[src/rtl/accumulator_4b_pkg.sv]
// Shared types and widths for the 4-bit group accumulator.
package accumulator_4b_pkg;

   localparam int DATA_W = 4;

   typedef logic [DATA_W-1:0] data_t;

   typedef enum logic {
      ACCUM = 1'b0,
      DONE  = 1'b1
   } state_t;

endpackage : accumulator_4b_pkg

[src/rtl/accumulator_4b_adder.sv]
// 4-bit unsigned adder without carry-out; the sum wraps modulo 16.
module accumulator_4b_adder
   import accumulator_4b_pkg::*;
(
   input  logic [DATA_W-1:0] a,
   input  logic [DATA_W-1:0] b,
   output logic [DATA_W-1:0] sum
);

   // Plain modulo-2^DATA_W addition; the carry is intentionally dropped.
   assign sum = a + b;

endmodule : accumulator_4b_adder

[src/rtl/accumulator_4b.sv]
// Sums groups of NUM_OPERANDS 4-bit operands (mod 16) received over a val/rdy
// input, and presents each group sum plus a sticky wrap flag over a val/rdy output.
//
// state | meaning
// ------+-----------------------------------------------------------------
// ACCUM | accepting operands; acc/count/wrap track the partial group
// DONE  | group complete; result held on the output until out_rdy
module accumulator_4b
   import accumulator_4b_pkg::*;
#(
   parameter int NUM_OPERANDS = 4
)
(
   input  logic              clk,
   input  logic              rst,
   input  logic              in_val,
   output logic              in_rdy,
   input  logic [DATA_W-1:0] in_data,
   output logic              out_val,
   input  logic              out_rdy,
   output logic [DATA_W-1:0] out_sum,
   output logic              out_wrap
);

   localparam int                CNT_W = $clog2(NUM_OPERANDS);
   localparam logic [CNT_W-1:0]  LAST  = CNT_W'(NUM_OPERANDS - 1);

   state_t              state;
   logic [DATA_W-1:0]   acc;
   logic [DATA_W-1:0]   sum;
   logic [CNT_W-1:0]    count;
   logic                wrap;

   accumulator_4b_adder u_adder (
      .a   (acc),
      .b   (in_data),
      .sum (sum)
   );

   // Group sequencing: accumulate operands, then hold the result until taken.
   always_ff @(posedge clk or posedge rst) begin
      if (rst) begin
         state <= ACCUM;
         acc   <= '0;
         count <= '0;
         wrap  <= 1'b0;
      end else begin
         case (state)
            ACCUM: begin
               // in_rdy is 1 throughout ACCUM, so in_val alone marks a transfer.
               if (in_val) begin
                  acc   <= sum;
                  count <= count + CNT_W'(1);
                  // The adder has no carry-out; a result smaller than acc means it wrapped.
                  wrap  <= wrap | (sum < acc);
                  if (count == LAST) begin
                     state <= DONE;
                  end
               end
            end
            DONE: begin
               if (out_rdy) begin
                  acc   <= '0;
                  count <= '0;
                  wrap  <= 1'b0;
                  state <= ACCUM;
               end
            end
            default: state <= ACCUM;
         endcase
      end
   end

   // Handshake flags come from state only; in_rdy also drops at once while rst is high.
   assign in_rdy   = (state == ACCUM) && !rst;
   assign out_val  = (state == DONE);
   assign out_sum  = out_val ? acc : '0;
   assign out_wrap = out_val & wrap;

endmodule : accumulator_4b

[config.mk]
export PLATFORM = asap7
export DESIGN_NAME = accumulator_4b
export DESIGN_NICKNAME = d
export VERILOG_FILES = /design/src/rtl/accumulator_4b_pkg.sv /design/src/rtl/accumulator_4b_adder.sv /design/src/rtl/accumulator_4b.sv
export SDC_FILE = /design/constraint.sdc
export NUM_CORES = 1
export LEC_CHECK = 0
export CAP_MARGIN = 20
export CORE_AREA = 1.2 1.2 5.3 5.5
export CORNER = BC
export DETAILED_ROUTE_END_ITERATION = 10
export DIE_AREA = 0 0 6.5 6.7
export DONT_BUFFER_PORTS = 1
export PLACE_DENSITY = 0.66
export SYNTH_ARGS = -nofsm -noshare
export SYNTH_HDL_FRONTEND = slang
export SYNTH_SLANG_ARGS = --single-unit
[constraint.sdc]
# times in ps, capacitances in fF
create_clock -name clk -period 310 [get_ports clk]
set_input_delay 15.5 -clock clk [delete_from_list [all_inputs] [get_ports clk]]
set_output_delay 15.5 -clock clk [all_outputs]
set_load 0.5 [all_outputs]
* Yosys cells after proc, flatten, opt, wreduce, memory -nomap -nowiden
Index checks and enable logic that the tools add are counted.
** Storage, ports and cells
- Register bits :: 8
- Input bits :: 8
- Output and inout port bits :: 7
- Logic and storage cells :: 30
** Operators by class
- Add/sub/neg operators :: 2
- $lt $le $gt $ge :: 1
- Equality and inequality tests :: 3
- Multiplexer cells :: 14
- Bitwise gates (word level) :: 3
- Reductions and logical operators :: 3
** Operators by type and width (count)
- 4-bit 2-to-1 mux :: 3
- 4-bit case mux with 2 select lines :: 1
- 1-bit 2-to-1 mux :: 5
- 4-bit adder :: 1
- 4-bit less-than comparator :: 1
- 2-bit 2-to-1 mux :: 2
- 2-bit inequality test (second input constant) :: 2
- 1-bit case mux with 2 select lines :: 2
- 2-bit case mux with 2 select lines :: 1
- 2-bit by 1-bit adder with 2-bit output (second input constant) :: 1
- 2-bit == test (second input constant) :: 1
- 2-bit AND reduction :: 1
- 1-bit AND :: 1
- 1-bit logical AND :: 1
- 1-bit logical NOT :: 1
- 1-bit NOT :: 1
- 1-bit bitwise OR :: 1

* Depth between registers and ports, before layout
- Word-level depth :: 5
- Depth in mapped cells :: 8

* Cells and area by module
From an unflattened synthesis, not the netlist that was laid out.
** Second synthesis, totals
- Cells, all modules :: 65
- Area, all modules :: 9.200 µm²
** By module, submodules not included
- accumulator_4b :: times used 1, cells an instance 51, area an instance 7.203 µm², sequential area each 3.033 µm²
- accumulator_4b_adder :: times used 1, cells an instance 14, area an instance 1.997 µm², sequential area each 0.000 µm²

* Worst setup path after synthesis
No wires, ideal clock.
- Kind :: register -> register
- Start point :: register acc[0]
- End point :: register acc[3]
- Setup time :: 14.7 ps
- Arrival time :: 184.5 ps
- Required time :: 295.3 ps
- Slack :: 110.8 ps
- Stages on the path, launching flop included :: 9
- Period minus slack after synthesis :: 199.2 ps
- Cell sequence :: DFFASRHQNx1 -> INVx1 -> AND2x2 -> MAJx2 -> FAx1 -> XNOR2x2 -> NAND2x1 -> AO21x1 -> AO21x1
** On the way
- Cells in the longest elaborated chain, start to end :: 3
** Ends and longest elaborated chain
- start, declared :: line accumulator_4b.sv:29 : logic [DATA_W-1:0] acc;
- start signal, assigned :: line accumulator_4b.sv:52 : acc <= sum;
- 4-bit adder :: line accumulator_4b_adder.sv:11 : assign sum = a + b;
- 4-bit 2-to-1 mux :: line accumulator_4b.sv:51 : if (in_val) begin
- 4-bit case mux with 2 select lines :: line accumulator_4b.sv:48 : case (state)
No other way between the ends. The select of a mux whose other input is x is not followed.
A chain may end at the register's enable or synchronous reset.

* Worst setup path after layout
Ends and elaborated chain as after synthesis.

==> metrics.cfg <==
[clocking]
htree_num_levels = 1
cts_resized = 0
cts_max_path_buffers = 2
cts-root-buf = BUFx2
clkTransAtPathRegs_ps = 12
cts_buffers = 3
insertion_delay_ps = 27
cts_tree = done
cts_sinks = 8

[worst_hold_path]
min_path_type = input pin to async pin

[finish]
fillers = 89
drive_gt1_share_pct = 24.4
final_common_cell = INVx1
diodes = 0
areaGrowthSynthToFinish_pct = 20.4
fin_nets = 89
final_cells = 108
final_cell_mix = INVx1, BUFx2, DFFASRHQNx1, TIEHIx1

[sta]
setup_violations = 0
min_period_over_period_pct = 67.4
timing.fmax_mhz = 4790
setup-tns-final_ps = 0
hold_viol = 0
rsz0062_at_grt = no
drv_slew = 0
period_needed_ps = 209
slew_headroom_pct = 77.8
worst_slew_pin_slew_ps = 71.0
fin_skew_ps = 1.28

[setup_path]
timing.rr.end = acc[3]
cp_data_required_time_ps = 325
cp-start-kind = register
reg2regPathDepth = 8
crit_arrival_ps = 224
r2r_setup_slack_ps = 101
rr_startpoint = acc[0]
cp-end-kind = register
critPathMaxFanout = 4
path_class = register to register

[route]
highest_layer = M5
detail-route-antenna-nets = 0
avgViaCountPerCell = 5.47
drt-pass1-iter-count = 2
wl_m2_um = 55
m4RoutedLength_um = 14
routed_wl_um = 144
wl_per_cell_um = 1.33
vias = 591
m3WireLength_um = 66
post-route-drc-count = 0
drt_iter0_drc = 4

[outcome]
status = finished, final reports clean

[synth]
yosysWarnings = 1
ys_seq_area_share_pct = 38.0
avgSynthCellArea_um2 = 0.127
netlist_area_um2 = 7.99
synth_cells = 63
synth_top_area_share_pct = 38.0
yosys.area.top_type = DFFASRHQNx1
synth_area_leaders = DFFASRHQNx1, AO21x1, NOR2x1
ys_types = 20
synth-seq-cells = 8

[die]
core_um2 = 16.4
die-height_um = 6.70
boundaryPins = 15
std_cell_rows = 15
initial_core_util_pct = 48.7
die_area_um2 = 43.6
die-width_um = 6.50

[grt]
grt_pass1_wl_um = 245
grt-ovfl-total = 0
grt_usage_pct = 4.61
grt_max_degree = 12
grt_pass1_vias = 590

[place]
dpl.hpwl_um = 109
io_buffers = 0
place.gp.congestion = 0.455
dpl.cell_count = 98

[pwr]
power.density_nw_per_um2 = 24500
vdd_drop_max_mv = 4.83
p_leak_nw = 4.32

[job]
cap_violations = 0

how the worst max path moves through the flow:
stage,start,endpoint,slack (ps),cells past startpoint
global route,acc[0],acc[3],94,8
global placement,acc[0],acc[3],106,8
CTS,acc[0],acc[3],101,8
finish,acc[0],acc[3],101,8
detailed placement,acc[0],acc[3],102,8
floorplan,acc[0],acc[3],111,8
cell type report:
cell class                 count  area (um2)  area share [%]
timing repair buffer           8       0.598            6.21
tie                            8       0.350            3.64
tap                           30       0.875            9.09
multi-input combinational     39        4.02            41.8
sequential                     8        3.03            31.5
inverter                      12       0.525            5.45
clock buffer                   3       0.219            2.27
layer usage:
layer  up-vias  global-route usage, %
M7           -                      0
M6           0                      0
M1         225                      -
M3          39                   9.30
M4          10                   2.52
M5           0                   2.26
M2         317                   8.56
power breakdown:
part           internal [mW]  switching (mW)  leakage, nW
sequential            0.0673          0.0280        0.926
combinational         0.0593          0.0547         3.27
clock                 0.0130          0.0134        0.130
logic make-up (layout without fill, tap and decap cells):
group	Yosys count	after routing	synth area share, %
adders and majority gates	3	3	5.84
buffers and inverters	15	23	11.1
and+or+nand+nor	19	19	21.5
other	1	8	0.547
xor gates and xnor gates	1	1	2.01
DFF	8	8	38.0
AOI/OAI and AO/OA	16	16	21.0
flip-flops by register name, indices dropped and copies added, names as in the netlist:
| name | count |
|---|---|
| acc | 4 |
| out_val | 1 |
| count | 2 |
| wrap | 1 |
worst max-delay path: stages, from the launching register on:
cell and delay [ps]:
DFFASRHQNx1 49, INVx1 14, AND2x2 19, MAJx2 20, FAx1 27, XNOR2x2 33
NAND2x1 8, AO21x1 13, AO21x1 13
synthesized netlist by cell type (all sizes together):
master     instances
AO32               2
OA21               1
TIEHI              1
INV               12
NOR2               7
AND2               2
AND4               3
OA211              1
AOI22              1
OR3                2
BUF                3
OAI21              4
FA                 1
XNOR2              1
NAND2              5
AO21               7
MAJ                2
DFFASRHQN          8
repair_timing:
action	in CTS	in global routing
setup buffers	0	0
endpoints found under the hold margin	14	0
hold buffers	7	0
through the flow:
step / util (%) / power [mW] / hold WS [ps] / area [um2] / worst slack, ps
floorplan: - / 0.202 / 11.1 / 8.30 / 111
global placement: 54.2 / 0.205 / 11.5 / 8.89 / 106
detailed placement: 54.2 / 0.207 / 11.5 / 8.89 / 102
CTS: 58.7 / 0.237 / 4.18 / 9.62 / 101
global route: 58.7 / 0.247 / 3.61 / 9.62 / 94.3
finish: 58.7 / 0.236 / 3.42 / 9.62 / 101
Note: power is estimated with default switching activity, not from simulation.
